### config.mk
export PLATFORM = asap7
export DESIGN_NAME = arm_mc_ctrl_flat
export DESIGN_NICKNAME = d
export VERILOG_FILES = /design/src/rtl/arm_mc_ctrl_if.sv /design/src/rtl/arm_mc_ctrl.sv /design/src/flat_wrapper.sv
export SDC_FILE = /design/constraint.sdc
export NUM_CORES = 1
export LEC_CHECK = 0
export BUFFER_PORTS_ARGS = -buffer_cell BUFx2_ASAP7_75t_R
export CAP_MARGIN = 20
export CORE_MARGIN = 0.5
export CORE_UTILIZATION = 43
export CORNER = TC
export CTS_BUF_LIST = BUFx4_ASAP7_75t_R BUFx8_ASAP7_75t_R
export DETAILED_ROUTE_END_ITERATION = 6
export PLACE_DENSITY = 0.9
export SKIP_CTS_REPAIR_TIMING = 1
export SYNTH_ARGS = -nofsm -noshare
export SYNTH_HDL_FRONTEND = slang
export SYNTH_SLANG_ARGS = --single-unit
### constraint.sdc
# times in ps, capacitances in fF
create_clock -name clk -period 280 [get_ports clk]
set_clock_uncertainty 10 [all_clocks]
set_input_delay 14 -clock clk [delete_from_list [all_inputs] [get_ports clk]]
set_output_delay 14 -clock clk [all_outputs]
set_load 2 [all_outputs]
### src/rtl/arm_mc_ctrl_if.sv
// Control/handshake bus between the multicycle ARM controller (master)
// and its datapath plus memory port (slave).
interface arm_mc_ctrl_if #(
   parameter int ALUC_W = 2
);
   logic [31:0]       Instr;
   logic [3:0]        ALUFlags;
   logic              mem_ready;
   logic              mem_req;
   logic              PCWrite;
   logic              IRWrite;
   logic              RegWrite;
   logic              MemWrite;
   logic              AdrSrc;
   logic              ALUSrcA;
   logic [1:0]        ALUSrcB;
   logic [1:0]        ResultSrc;
   logic [1:0]        ImmSrc;
   logic [1:0]        RegSrc;
   logic [ALUC_W-1:0] ALUControl;
   logic              fault;

   modport master (
      input  Instr, ALUFlags, mem_ready,
      output mem_req, PCWrite, IRWrite, RegWrite, MemWrite, AdrSrc, ALUSrcA,
             ALUSrcB, ResultSrc, ImmSrc, RegSrc, ALUControl, fault
   );

   modport slave (
      output Instr, ALUFlags, mem_ready,
      input  mem_req, PCWrite, IRWrite, RegWrite, MemWrite, AdrSrc, ALUSrcA,
             ALUSrcB, ResultSrc, ImmSrc, RegSrc, ALUControl, fault
   );
endinterface

### src/rtl/arm_mc_ctrl.sv
// Multicycle ARM controller FSM with memory handshake and condition flags.
// Define MC_TIMEOUT_EN to add the memory-wait timeout that latches FAULT.
module arm_mc_ctrl #(
   parameter int TIMEOUT_CYCLES = 16,
   parameter int ALUC_W         = 2
) (
   input  logic          clk,
   input  logic          reset,
   arm_mc_ctrl_if.master mc_io
);
   typedef enum logic [3:0] {
      S_FETCH, S_DECODE, S_MEMADR, S_MEMRD, S_MEMWB, S_MEMWR,
      S_EXECR, S_EXECI, S_ALUWB, S_BRANCH, S_FAULT
   } state_t;

   typedef struct packed {
      logic              mem_req;
      logic              pc_write;
      logic              ir_write;
      logic              reg_write;
      logic              mem_write;
      logic              adr_src;
      logic              alu_src_a;
      logic [1:0]        alu_src_b;
      logic [1:0]        result_src;
      logic [1:0]        imm_src;
      logic [1:0]        reg_src;
      logic [ALUC_W-1:0] alu_ctl;
   } ctl_t;

   localparam logic [3:0] CMD_CMP = 4'b1010;

   state_t            state_q, state_d, state_nx;
   logic [3:0]        flags_q, flags_d;
   ctl_t              ctl, ctl_o;
   logic              timeout;
   logic              cond_ok, alu_ok;
   logic [ALUC_W-1:0] alu_dec;

   logic [3:0] cond, cmd, rd;
   logic [1:0] op;
   logic       i_bit, s_bit;
   logic       n_f, z_f, c_f, v_f;
   logic       unused_instr;

   assign cond  = mc_io.Instr[31:28];
   assign op    = mc_io.Instr[27:26];
   assign i_bit = mc_io.Instr[25];
   assign cmd   = mc_io.Instr[24:21];
   assign s_bit = mc_io.Instr[20];
   assign rd    = mc_io.Instr[15:12];
   assign unused_instr = ^{mc_io.Instr[19:16], mc_io.Instr[11:0]};

   assign {n_f, z_f, c_f, v_f} = flags_q;

   always_comb begin
      case (cond)
         4'h0:    cond_ok = z_f;
         4'h1:    cond_ok = !z_f;
         4'h2:    cond_ok = c_f;
         4'h3:    cond_ok = !c_f;
         4'h4:    cond_ok = n_f;
         4'h5:    cond_ok = !n_f;
         4'h6:    cond_ok = v_f;
         4'h7:    cond_ok = !v_f;
         4'h8:    cond_ok = c_f && !z_f;
         4'h9:    cond_ok = !c_f || z_f;
         4'hA:    cond_ok = (n_f == v_f);
         4'hB:    cond_ok = (n_f != v_f);
         4'hC:    cond_ok = !z_f && (n_f == v_f);
         4'hD:    cond_ok = z_f || (n_f != v_f);
         4'hE:    cond_ok = 1'b1;
         default: cond_ok = 1'b0;
      endcase
   end

   // EOR only exists when ALUControl is wide enough to encode it
   always_comb begin
      alu_ok  = 1'b1;
      alu_dec = '0;
      case (cmd)
         4'b0100:          alu_dec = ALUC_W'(0);
         4'b0010, CMD_CMP: alu_dec = ALUC_W'(1);
         4'b0000:          alu_dec = ALUC_W'(2);
         4'b1100:          alu_dec = ALUC_W'(3);
         4'b0001: begin
            if (ALUC_W >= 3) alu_dec = ALUC_W'(4);
            else             alu_ok  = 1'b0;
         end
         default:          alu_ok  = 1'b0;
      endcase
   end

   always_ff @(posedge clk) begin
      if (!reset) begin
         state_q <= S_FETCH;
         flags_q <= '0;
      end else begin
         state_q <= state_d;
         flags_q <= flags_d;
      end
   end

   always_comb begin
      state_nx = state_q;
      flags_d  = flags_q;
      ctl      = '0;
      if (state_q != S_FAULT) begin
         ctl.imm_src = op;
         ctl.reg_src = {(op == 2'b01) && !s_bit, op == 2'b10};
      end
      case (state_q)
         S_FETCH: begin
            ctl.mem_req    = 1'b1;
            ctl.alu_src_a  = 1'b1;
            ctl.alu_src_b  = 2'b10;
            ctl.result_src = 2'b10;
            ctl.ir_write   = mc_io.mem_ready;
            ctl.pc_write   = mc_io.mem_ready;
            if (mc_io.mem_ready) state_nx = S_DECODE;
         end
         S_DECODE: begin
            ctl.alu_src_a = 1'b1;
            ctl.alu_src_b = 2'b10;
            if (!cond_ok)           state_nx = S_FETCH;
            else if (op == 2'b01)   state_nx = S_MEMADR;
            else if (op == 2'b10)   state_nx = S_BRANCH;
            else if (op == 2'b00)   state_nx = i_bit ? S_EXECI : S_EXECR;
            else                    state_nx = S_FETCH;
         end
         S_MEMADR: begin
            ctl.alu_src_b = 2'b01;
            state_nx      = s_bit ? S_MEMRD : S_MEMWR;
         end
         S_MEMRD: begin
            ctl.mem_req = 1'b1;
            ctl.adr_src = 1'b1;
            if (mc_io.mem_ready) state_nx = S_MEMWB;
         end
         S_MEMWR: begin
            ctl.mem_req   = 1'b1;
            ctl.mem_write = 1'b1;
            ctl.adr_src   = 1'b1;
            if (mc_io.mem_ready) state_nx = S_FETCH;
         end
         S_MEMWB: begin
            ctl.result_src = 2'b01;
            ctl.reg_write  = 1'b1;
            ctl.pc_write   = (rd == 4'hF);
            state_nx       = S_FETCH;
         end
         S_EXECR, S_EXECI: begin
            ctl.alu_src_b = (state_q == S_EXECI) ? 2'b01 : 2'b00;
            ctl.alu_ctl   = alu_dec;
            if (s_bit || cmd == CMD_CMP) flags_d = mc_io.ALUFlags;
            state_nx = (alu_ok && cmd != CMD_CMP) ? S_ALUWB : S_FETCH;
         end
         S_ALUWB: begin
            ctl.reg_write = 1'b1;
            ctl.pc_write  = (rd == 4'hF);
            state_nx      = S_FETCH;
         end
         S_BRANCH: begin
            ctl.alu_src_b  = 2'b01;
            ctl.result_src = 2'b10;
            ctl.pc_write   = 1'b1;
            state_nx       = S_FETCH;
         end
         S_FAULT: state_nx = S_FAULT;
         default: state_nx = S_FETCH;
      endcase
   end

   assign state_d = timeout ? S_FAULT : state_nx;

`ifdef MC_TIMEOUT_EN
   // Wait count runs only while a requesting state sees no mem_ready
   logic [7:0] wait_q, wait_d;
   logic       mem_wait;

   assign mem_wait = (state_q == S_FETCH || state_q == S_MEMRD || state_q == S_MEMWR)
                     && !mc_io.mem_ready;

   always_comb begin
      wait_d  = '0;
      timeout = 1'b0;
      if (mem_wait) begin
         wait_d  = wait_q + 8'd1;
         timeout = (wait_d == 8'(TIMEOUT_CYCLES));
      end
   end

   always_ff @(posedge clk) begin
      if (!reset)                 wait_q <= '0;
      else if (state_d != state_q) wait_q <= '0;
      else                        wait_q <= wait_d;
   end

   assign mc_io.fault = reset && (state_q == S_FAULT);
`else
   assign timeout     = 1'b0;
   assign mc_io.fault = 1'b0;
`endif

   assign ctl_o = reset ? ctl : '0;

   assign mc_io.mem_req    = ctl_o.mem_req;
   assign mc_io.PCWrite    = ctl_o.pc_write;
   assign mc_io.IRWrite    = ctl_o.ir_write;
   assign mc_io.RegWrite   = ctl_o.reg_write;
   assign mc_io.MemWrite   = ctl_o.mem_write;
   assign mc_io.AdrSrc     = ctl_o.adr_src;
   assign mc_io.ALUSrcA    = ctl_o.alu_src_a;
   assign mc_io.ALUSrcB    = ctl_o.alu_src_b;
   assign mc_io.ResultSrc  = ctl_o.result_src;
   assign mc_io.ImmSrc     = ctl_o.imm_src;
   assign mc_io.RegSrc     = ctl_o.reg_src;
   assign mc_io.ALUControl = ctl_o.alu_ctl;
endmodule
### src/flat_wrapper.sv
// flat-port wrapper written by rule: the top's interface ports become plain ports
module arm_mc_ctrl_flat 
#(
   parameter int TIMEOUT_CYCLES = 16,
   parameter int ALUC_W         = 2
)
  (clk, reset, mc_io_Instr, mc_io_ALUFlags, mc_io_mem_ready, mc_io_mem_req, mc_io_PCWrite, mc_io_IRWrite, mc_io_RegWrite, mc_io_MemWrite, mc_io_AdrSrc, mc_io_ALUSrcA, mc_io_ALUSrcB, mc_io_ResultSrc, mc_io_ImmSrc, mc_io_RegSrc, mc_io_ALUControl, mc_io_fault);
  arm_mc_ctrl_if #(.ALUC_W(ALUC_W)) mc_io_i ();
  input  logic clk;
  input  logic reset;
  input wire logic [$bits(mc_io_i.Instr)-1:0] mc_io_Instr;
  input wire logic [$bits(mc_io_i.ALUFlags)-1:0] mc_io_ALUFlags;
  input wire logic [$bits(mc_io_i.mem_ready)-1:0] mc_io_mem_ready;
  output wire logic [$bits(mc_io_i.mem_req)-1:0] mc_io_mem_req;
  output wire logic [$bits(mc_io_i.PCWrite)-1:0] mc_io_PCWrite;
  output wire logic [$bits(mc_io_i.IRWrite)-1:0] mc_io_IRWrite;
  output wire logic [$bits(mc_io_i.RegWrite)-1:0] mc_io_RegWrite;
  output wire logic [$bits(mc_io_i.MemWrite)-1:0] mc_io_MemWrite;
  output wire logic [$bits(mc_io_i.AdrSrc)-1:0] mc_io_AdrSrc;
  output wire logic [$bits(mc_io_i.ALUSrcA)-1:0] mc_io_ALUSrcA;
  output wire logic [$bits(mc_io_i.ALUSrcB)-1:0] mc_io_ALUSrcB;
  output wire logic [$bits(mc_io_i.ResultSrc)-1:0] mc_io_ResultSrc;
  output wire logic [$bits(mc_io_i.ImmSrc)-1:0] mc_io_ImmSrc;
  output wire logic [$bits(mc_io_i.RegSrc)-1:0] mc_io_RegSrc;
  output wire logic [$bits(mc_io_i.ALUControl)-1:0] mc_io_ALUControl;
  output wire logic [$bits(mc_io_i.fault)-1:0] mc_io_fault;
  assign mc_io_i.Instr = mc_io_Instr;
  assign mc_io_i.ALUFlags = mc_io_ALUFlags;
  assign mc_io_i.mem_ready = mc_io_mem_ready;
  assign mc_io_mem_req = mc_io_i.mem_req;
  assign mc_io_PCWrite = mc_io_i.PCWrite;
  assign mc_io_IRWrite = mc_io_i.IRWrite;
  assign mc_io_RegWrite = mc_io_i.RegWrite;
  assign mc_io_MemWrite = mc_io_i.MemWrite;
  assign mc_io_AdrSrc = mc_io_i.AdrSrc;
  assign mc_io_ALUSrcA = mc_io_i.ALUSrcA;
  assign mc_io_ALUSrcB = mc_io_i.ALUSrcB;
  assign mc_io_ResultSrc = mc_io_i.ResultSrc;
  assign mc_io_ImmSrc = mc_io_i.ImmSrc;
  assign mc_io_RegSrc = mc_io_i.RegSrc;
  assign mc_io_ALUControl = mc_io_i.ALUControl;
  assign mc_io_fault = mc_io_i.fault;
  arm_mc_ctrl #(.TIMEOUT_CYCLES(TIMEOUT_CYCLES), .ALUC_W(ALUC_W)) u_core (.clk(clk), .reset(reset), .mc_io(mc_io_i));
endmodule
## Word-level counts from Yosys, hierarchy flattened

Cells that the tools add are included.

| word-level totals | value |
|---|---|
| flip-flop bits (word level) | 8 |
| input bits | 39 |

| cells by class | value |
|---|---|
| equal/unequal tests | 38 |
| muxes and demuxes | 27 |
| reduce and logical (&&, ||, !) cells | 27 |

Operator list:

| cell | count |
|---|---|
| equality test 4 bit, second input constant | 13 |
| equality test 4 x 3 -> 1 bit, second input constant | 9 |
| two-way mux 4 bit | 9 |
| one-hot mux 4 bit (7 select lines) | 1 |
| equality test 4 x 2 -> 1 bit, second input constant | 5 |
| two-way mux 17 bit | 1 |
| one-hot mux 1 bit (15 select lines) | 1 |
| OR reduction 2 bit | 7 |
| logical NOT 4 bit | 3 |
| one-hot mux 2 bit (3 select lines) | 2 |
| two-way mux 1 bit | 9 |
| equality test 4 x 1 -> 1 bit, second input constant | 2 |
| inequality test 4 bit, second input constant | 2 |
| inequality test 2 bit, second input constant | 3 |
| logical NOT 1 bit | 5 |
| OR reduction 5 bit | 1 |
| logical AND 1 bit | 4 |
| one-hot mux 2 bit (2 select lines) | 1 |
| logical OR 1 bit | 3 |
| two-way mux 3 bit | 1 |
| one-hot mux 1 bit (3 select lines) | 1 |
| AND reduction 3 bit | 1 |
| OR reduction 3 bit | 1 |
| equality test 2 x 1 -> 1 bit, second input constant | 1 |
| 6 further kinds | 6 |

## Logic depth before layout (Yosys ltp)

Gate-level depths: netlist of run 1.

| logic depth | value |
|---|---|
| depth after elaboration | 6 |
| mapped depth | 7 |
| depth with buffers taken out | 6 |

## Least setup slack after synthesis of run 1

OpenSTA, ideal clock, no wires.

| timing path | value |
|---|---|
| path type | reg-to-reg |
| start | register u_core.flags_q[0] |
| end | register u_core.state_q[1] |
| data arrival time | 243.1 ps |
| slack | 6.8 ps |
| cell stages (with the launch flop) | 7 |
| buffers on the path | 0 |
| period minus slack after synthesis | 273.2 ps |
| path through | DFFHQNx1 XNOR2x1 OR3x1 OA211x2 OAI21x1 AND5x2 OA211x2 |

| between the ends | value |
|---|---|
| longest elaborated chain between the ends | 5 |

Ends and longest elaborated chain:

| what | RTL line | text |
|---|---|---|
| start, declared | arm_mc_ctrl.sv:34 | `logic [3:0] flags_q, flags_d;` |
| start signal, assigned | arm_mc_ctrl.sv:100 | `flags_q <= flags_d;` |
| inequality test 1 bit or equality test 1 bit (tied branches) | n/a |  |
| logical OR 1 bit or logical AND 1 bit (tied branches) | arm_mc_ctrl.sv:71, arm_mc_ctrl.sv:70 |  |
| one-hot mux 1 bit (15 select lines) * | arm_mc_ctrl.sv:57 | `case (cond)` |
| two-way mux 4 bit * | arm_mc_ctrl.sv:125 | `if (!cond_ok) state_nx = S_FETCH;` |
| one-hot mux 4 bit (7 select lines) * | arm_mc_ctrl.sv:112 | `case (state_q)` |
| end signal, assigned | arm_mc_ctrl.sv:99 | `state_q <= state_d;` |
| end, declared | arm_mc_ctrl.sv:33 | `state_t state_q, state_d, state_nx;` |

Every way passes the cells marked *; elsewhere a longest branch is shown, timed or not.
A chain may end at the register's enable or synchronous reset.

## Worst setup path in the final report of run 1

| timing path | value |
|---|---|
| start | register u_core.state_q[0] |
| end | output mc_io_RegSrc[1] |

| between the ends | value |
|---|---|
| longest elaborated chain between the ends | 3 |

Ends and longest elaborated chain:

| what | RTL line | text |
|---|---|---|
| inequality test 4 bit | arm_mc_ctrl.sv:108 | `if (state_q != S_FAULT) begin` |
| two-way mux 4 bit | arm_mc_ctrl.sv:108 |  |
| two-way mux 17 bit | arm_mc_ctrl.sv:205 | `assign ctl_o = reset ? ctl : '0;` |
| end, declared | flat_wrapper.sv:24 | `output wire logic [$bits(mc_io_i.RegSrc)-1:0] mc_io_RegSrc;` |

Every way passes these cells.

==> reports/results.ini, run 1 <==
[clock_network]
max-clock-path-buffers=2
path_clk_slew_ps=13
worstSkewPairLatency_ps=46
root_buffer=BUFx4
cts_sinks=8
cts_tree=built
cts.htree.levels=1
numCtsBuffers=3

[cells_and_area]
drive_gt1_share_pct=54.0
diodes=0
syn2layout_area_growth_pct=39.9
stdcell_count=214
final_area_sq_um=18.4
fin_nets=215

[yosys]
synthFlopType=DFFHQNx1
synth.top_cell.area_share_pct=17.7
async_flop_share_pct=0
ys_warn_count=1
synthesis.instances=122
syn_area_per_cell_sq_um=0.108
ys_top_cells_by_area=DFFHQNx1, OA211x2, AND3x1
ys_seq_elements=8
synth_nets=161
synth_top_cell_by_area=DFFHQNx1
ys_types=27
synth_seq_area_share_pct=17.7
netlist_area_sq_um=13.2

[floorplan]
ios=57
die_w_microns=6.53
initial_utilization_pct=44.7
coreArea_sq_um=29.5
die_y_microns=6.53
rows=20
dieArea_sq_um=42.7

[place]
placed_cell_area_sq_um=17.0
pre_cts_ws_ps=5.76
post-place-cells=199
gp_congestion=0.542
dp_hpwl_microns=232
portBuffers=39

[timing]
min_period_over_period_pct=98.4
slew_viol_final=0
max_freq_ghz=3.63
tightestPinTransition_ps=67.8
setup-tns-final_ps=0
postLayoutSetupSlackWorst_ps=4.49
layout_min_cycle_time_ps=276
hold_viol=0
finalSetupViolCount=0
holdWs_ps=7.19
max-slew-margin-rel_pct=78.8

[drt]
ant_nets=0
vias=1325
vias_per_cell=6.19
m3_length_microns=156
first_pass_iters=2
wl_m4_microns=32
drt-total-wl_microns=297
drtIter0Drc=32
m2_length_microns=100
wl_per_cell_microns=1.39
drc=0

[global_routing]
grt_max_degree=19
grt_pass1_vias=1233
grtUsageTotal_pct=8.61
grt_pass1_wl_microns=490
overflow=0

[setup_path]
cp.arrival_ps=252
cp_slowest_cell=DFFHQNx1
worstPathCellList=INVx2 > OR4x1 > AND3x1 > AND3x1 > BUFx2
start_kind=register
cp.required_ps=256
crit_top_cell=AND3x1
path_class=reg2out
path_max_fanout=6
path_delay_family=simple AND/OR/NAND/NOR gates
critPathMaxStageDelay_ps=69
cp-end-kind=output pin
cp_num_buf_inv=2

[power_and_ir_drop]
p_per_area_nw_per_um2=15300
peakVddDrop_v=0.00879
p_leak_nw=17.2

[status]
status=completed

[hold_path]
hold_class=in2reg

[job]
cap_violations=0

==> cells by family after synthesis <==
logic type / Yosys count / synth area share (%)
AOI/OAI and AO/OA: 28 / 24.1
xor gates and xnor gates: 6 / 7.53
buffers and inverters: 26 / 11.4
DFF: 8 / 17.7
other: 1 / 0.332
and+or+nand+nor: 53 / 38.9
==> metal layers <==
| metal | part of all wire (%) | global-route usage (%) |
|---|---|---|
| M7 | 0 | 0 |
| M6 | 0 | 0 |
| M5 | 2.0 | 2.27 |
| M4 | 11 | 2.71 |
| M3 | 53 | 19.1 |
| M2 | 34 | 17.6 |
==> cell usage after synthesis (all sizes together), types with 2 or more instances <==
master  instances
OR2             2
NAND2          11
XNOR2           4
OR3             4
OA211          14
XOR2            2
AND5            3
OR4             2
DFFHQN          8
AO21            7
AND2            6
INV            17
OA21            4
AND3           15
BUF             9
AND4            8
==> final cells by class <==
| class | count | area [sq um] |
|---|---|---|
| fillers | 142 | 11.0 |
| multi-input cells | 87 | 9.29 |
| repair buffers | 58 | 4.52 |
| flip-flops and latches | 8 | 2.33 |
| well taps | 40 | 1.17 |
| inverters | 17 | 0.758 |
| clock buffers | 3 | 0.306 |
| tie cells | 1 | 0.0437 |
==> state kept, by name (all words and copies together) (netlist names) <==
name	cells
u_core.flags_q	4
u_core.state_q	4
==> power breakdown <==
part           switching [mW]  leakage (nW)  internal, mW
clock network          0.0123         0.358        0.0192
logic                  0.0866          15.1         0.109
registers             0.00708          1.77        0.0473
==> worst paths after layout <==
check | start | endpoint | slack (ps) | depth (start not counted)
worst max-delay path | u_core.state_q[0] | mc_io_RegSrc[1] | 4 | 5
worst min-delay path | mc_io_ALUFlags[1] | u_core.flags_q[1] | 7 | 3
worst max register to register | u_core.flags_q[0] | u_core.state_q[1] | 10 | 7
worst min register to register | u_core.flags_q[1] | u_core.flags_q[1] | 79 | 2
==> layout by cell type, fill, tap and decap left out, drive strengths merged <==
cell,instances
NAND2,11
AND5,3
AO21,7
AND2,6
OA211,14
AND3,15
AND4,8
AOI211,1
NOR3,1
BUF,61
INV,17
OR4,2
OR3,4
AO31,1
TIELO,1
XOR2,2
OAI21,1
OR2,2
OA21,4
XNOR2,4
DFFHQN,8
NOR2,1
==> tightest hold or removal path: stages <==
cell	delay [ps]
BUFx2	15
BUFx2	17
OA211x2	30
==> stage by stage <==
stage | utilization [%] | total power, mW
2_1_floorplan | - | 0.196
3_3_place_gp | 57.9 | 0.224
3_5_place_dp | 57.9 | 0.227
4_1_cts | 58.9 | 0.258
5_1_grt | 62.5 | 0.291
6_report | 62.5 | 0.281
Power figures use the tool's default switching activity.
==> run 2: changes to the inputs <==
CELL_PAD_IN_SITES_DETAIL_PLACEMENT = 1   (was unset)
CELL_PAD_IN_SITES_GLOBAL_PLACEMENT = 1   (was unset)
CORE_ASPECT_RATIO = 1.4   (was unset)
CORE_UTILIZATION = 30   (was 43)
PLACE_DENSITY = 0.89   (was 0.9)
SETUP_SLACK_MARGIN = 5.0   (was unset)
==> reports/results.ini, run 2 (same netlist as run 1, synthesis figures left out) <==
[drt]
vias=1302
drtIter0Drc=11
ant_nets=0
wl_per_cell_microns=1.58
drt-total-wl_microns=368
drc=0
first_pass_iters=2
vias_per_cell=5.59

[timing]
postLayoutSetupSlackWorst_ps=-0.500
min_period_over_period_pct=100
max-slew-margin-rel_pct=77.4
hold_viol=0
slew_viol_final=0
tightestPinTransition_ps=72.2
layout_min_cycle_time_ps=281
rsz0062_at_grt=yes
finalSetupViolCount=1
max_freq_ghz=3.57

[setup_path]
path_delay_family=simple AND/OR/NAND/NOR gates
cp.required_ps=256
worstPathCellList=BUFx3 > OR4x1 > AND3x1 > AND2x2 > BUFx6f
cp_num_buf_inv=2
path_class=reg2out
cp.arrival_ps=257
path_max_fanout=5
cp_slowest_cell=DFFHQNx1
cp-end-kind=output pin
start_kind=register
critPathMaxStageDelay_ps=65

[power_and_ir_drop]
fin_total_pwr_mw=0.290
internal_power_mw=0.180
seq_power_share_pct=19.6
p_sw_share_pct=37.8
peakVddDrop_v=0.00705
p_leak_nw=18.6
switchingPower_mw=0.110
p_clk_share_pct=10.9
comb_power_share_pct=69.5
p_per_area_nw_per_um2=14900

[global_routing]
grt_pass1_vias=1326
grt_max_degree=19
grt_pass1_wl_microns=568
overflow=0
grtUsageTotal_pct=7.64

[cells_and_area]
fin_nets=218
final_cell_mix=BUFx2, BUFx3, AND3x1, INVx1, OA211x2
syn2layout_area_growth_pct=47.4
fillers=320
largestRegisters=u_core.flags_q (4), u_core.state_q (4)
finish.utilization_pct=46.6
diodes=0
multi_input_area_sq_um=9.35
layout_commonest_cell=BUFx2
drive_gt1_share_pct=57.1
regArea_sq_um=2.36

[place]
dp_hpwl_microns=289
gp_congestion=0.515
portBuffers=39

[hold_path]
hold_class=in2reg

[job]
cap_violations=0

[clock_network]
cts_sinks=8
numCtsBuffers=3
root_buffer=BUFx4
worstSkewPairLatency_ps=46
max-clock-path-buffers=2
cts.htree.levels=1
path_clk_slew_ps=14
cts_tree=built

[floorplan]
die_w_microns=6.60
die_y_microns=8.84
dieArea_sq_um=58.3
ios=57
initial_utilization_pct=31.6
rows=28
coreArea_sq_um=41.6

[status]
violations=setup timing
status=finished with violations

[run 2: changes by cell type in the layout (fill, tap and decap cells not counted), sizes merged]
cell / change
BUF: +3
[run 2: final cells by class]
type	count	share of cell area (%)
repair buffers	61	25.5
inverters	17	3.98
multi-input cells	87	48.2
clock buffers	3	1.58
flip-flops and latches	8	12.2
well taps	56	8.41
tie cells	1	0.225
[run 2: final timing paths]
kind                startpoint           endpoint  slack [ps]  depth (start not counted)
max          u_core.state_q[3]    mc_io_RegSrc[0]        -0.5                          5
min          mc_io_ALUFlags[2]  u_core.flags_q[2]           7                          3
max reg2reg  u_core.flags_q[0]  u_core.state_q[1]          12                          7
min reg2reg  u_core.flags_q[1]  u_core.flags_q[1]          80                          2
[run 2: power groups by stage]
stage / clock network, mW / registers, mW / logic, mW
finish: 0.0315 / 0.0569 / 0.201
global route: 0.0330 / 0.0576 / 0.210
CTS: 0.0317 / 0.0600 / 0.169
detailed placement: 0 / 0.0610 / 0.168
global placement: 0 / 0.0609 / 0.165
floorplan: 0 / 0.0534 / 0.142
[run 2: per-stage QoR]
stage | hold slack, ps | setup TNS [ps] | instances | worst slack (ps) | area (sq um)
final | 6.88 | -0.500 | 233 | -0.500 | 19.4
after floorplan | 23.4 | 0 | 122 | 6.79 | 13.2
after CTS | -10.4 | -86.1 | 218 | -28.9 | 17.8
after detailed placement | 40.0 | 0 | 215 | 3.97 | 17.5
after global placement | 39.8 | 0 | 215 | 8.36 | 17.5
after global routing | 6.73 | -15.5 | 233 | -5.78 | 19.4
[run 2: tightest hold or removal path, stage by stage]
cell	delay [ps]
BUFx2	15
BUFx2	17
OA211x2	30
[run 2: layer usage]
layer,wire length (microns),GRT usage [%]
M3,216,18.0
M5,8,1.97
M7,0,0
M2,114,13.8
M6,0,0
M4,28,2.44
==> run 3: changes to the inputs <==
ABC_AREA = 1   (was unset)
CORE_UTILIZATION = 32   (was 30)
SETUP_SLACK_MARGIN = unset   (was 5.0)
==> reports/results.ini, run 3 <==
[place]
placed_cell_area_sq_um=19.8
dp_hpwl_microns=297
post-place-cells=245
gp_congestion=0.489
portBuffers=39

[clock_network]
worstSkewPairLatency_ps=46
cts_tree=built
max-clock-path-buffers=2
numCtsBuffers=3
path_clk_slew_ps=13
cts.htree.levels=1
cts_sinks=8
root_buffer=BUFx4

[cells_and_area]
layout_commonest_cell=BUFx2
final_area_sq_um=21.7
syn2layout_area_growth_pct=37.6
fillers=361
largestRegisters=u_core.flags_q (4), u_core.state_q (4)
diodes=0
drive_gt1_share_pct=50.2
final_cell_mix=BUFx2, INVx1, AOI21x1, NAND2x1, OAI21x1
multi_input_area_sq_um=12.0
regArea_sq_um=2.36
stdcell_count=261
fin_nets=242

[global_routing]
grt_pass1_vias=1399
grt_max_degree=17
grt_pass1_wl_microns=571
grtUsageTotal_pct=6.79
overflow=0

[status]
violations=hold timing, setup timing
status=finished with violations

[drt]
first_pass_iters=1
ant_nets=0
wl_per_cell_microns=1.37
vias_per_cell=5.57
vias=1455
drt-total-wl_microns=357
drc=0
drtIter0Drc=0

[timing]
holdWs_ps=-0.830
finalSetupViolCount=1
rsz0062_at_grt=yes
postLayoutSetupSlackWorst_ps=-5.26
max_freq_ghz=3.51
tightestPinTransition_ps=91.0
hold_viol=2
slew_viol_final=0
layout_min_cycle_time_ps=285
max-slew-margin-rel_pct=71.6
min_period_over_period_pct=102

[setup_path]
cp_slowest_cell=DFFHQNx1
worstRegToRegCells=8
worstPathCellList=BUFx3 > NAND2x2 > OR3x2 > NAND2x2 > OR2x2 > AND2x4 > BUFx6f
crit_top_cell=NAND2x2
path_delay_family=simple AND/OR/NAND/NOR gates
r2r_end=u_core.state_q[3]
rrSetupSlack_ps=28
critPathMaxStageDelay_ps=63
path_class=reg2out
cp_num_buf_inv=2
start_kind=register
crit_path_start=u_core.state_q[2]
cp.arrival_ps=261
cp.required_ps=256
timing.rr.start=u_core.state_q[2]
path_max_fanout=3
cp-end-kind=output pin

[power_and_ir_drop]
p_per_area_nw_per_um2=11600
p_leak_nw=19.7
fin_total_pwr_mw=0.252
peakVddDrop_v=0.00430

[yosys]
synthFlopType=DFFHQNx1
synth.top_cell.area_share_pct=14.8
netlist_area_sq_um=15.8
synth_commonest_cells=INVx1, AOI21x1, NAND2x1, AND2x2, OAI21x1
ys_warn_count=1
synth_seq_area_share_pct=14.8
synth_nets=191
yosysMostFrequentCell=INVx1
synth_top_cell_by_area=DFFHQNx1
ys_top_cells_by_area=DFFHQNx1, AOI21x1, OAI21x1
ys_types=32
async_flop_share_pct=0
synthesis.instances=152
syn_area_per_cell_sq_um=0.104
ys_seq_elements=8

[job]
cap_violations=0

[floorplan]
coreArea_sq_um=47.7
initial_utilization_pct=33.1
dieArea_sq_um=64.5
rows=30
ios=57
die_w_microns=6.93
die_y_microns=9.30

[hold_path]
hp-start=mc_io_ALUFlags[2]
hold_class=in2reg
holdPathStages=3
hold_end=u_core.flags_q[2]

run 3: cell count changes after synthesis, moves of 7 or more:
cell / delta
AND2x2: +7
AND4x1: -7
AOI21x1: +17
NOR2x1: +8
OA211x2: -13
OAI21x1: +12
run 3: worst register-to-register path, delay by kind of cell (launching register included):
family          cells  stage delay [ps]
simple gates        3               77
buf+inv             3               61
compound gates      2               27
flops               1               63
run 3: cell type report:
type | count | share of cell area, %
multi-input combinational | 111 | 55.1
timing repair buffer | 52 | 18.4
sequential | 8 | 10.9
tap | 60 | 8.06
inverter | 26 | 5.91
clock buffer | 3 | 1.41
tie | 1 | 0.202
run 3: kinds of logic (layout without fill, tap and decap cells):
group / count (synthesis) / after routing / share of synthesized area, %
xor gates and xnor gates: 2 / 2 / 2.04
and+or+nand+nor: 64 / 64 / 39.0
DFF: 8 / 8 / 14.8
other: 1 / 1 / 0.278
AOI/OAI and AO/OA: 45 / 45 / 32.6
buffers and inverters: 32 / 81 / 11.3
run 3: where the power goes:
group	switching (mW)	total [mW]	internal (mW)
logic	0.0853	0.166	0.0810
registers	0.00998	0.0552	0.0452
clock network	0.0110	0.0301	0.0191
run 3: layer usage:
metal	vias to the layer above	track usage, %	wire (microns)
M1	596	-	-
M2	777	12.1	122
M3	57	15.9	201
M4	25	1.09	16
M5	0	3.36	17
M6	0	0	0
M7	-	0	0
run 3: stage by stage:
| stage | worst slack (ps) | util (%) | TNS, ps |
|---|---|---|---|
| 2_1_floorplan | 48.5 | - | 0 |
| 3_5_place_dp | 31.2 | 41.6 | 0 |
| 3_3_place_gp | 32.2 | 41.6 | 0 |
| 6_report | -5.26 | 45.5 | -5.26 |
| 4_1_cts | -18.1 | 42.2 | -53.5 |
| 5_1_grt | -12.9 | 45.5 | -26.9 |
run 3: how the worst max path moves through the flow:
stage	endpoint	depth (start not counted)
after floorplan	u_core.state_q[1]	6
after global placement	mc_io_mem_req	6
after detailed placement	u_core.flags_q[0]	7
after CTS	mc_io_mem_req	6
after global routing	mc_io_mem_req	7
final	mc_io_mem_req	7
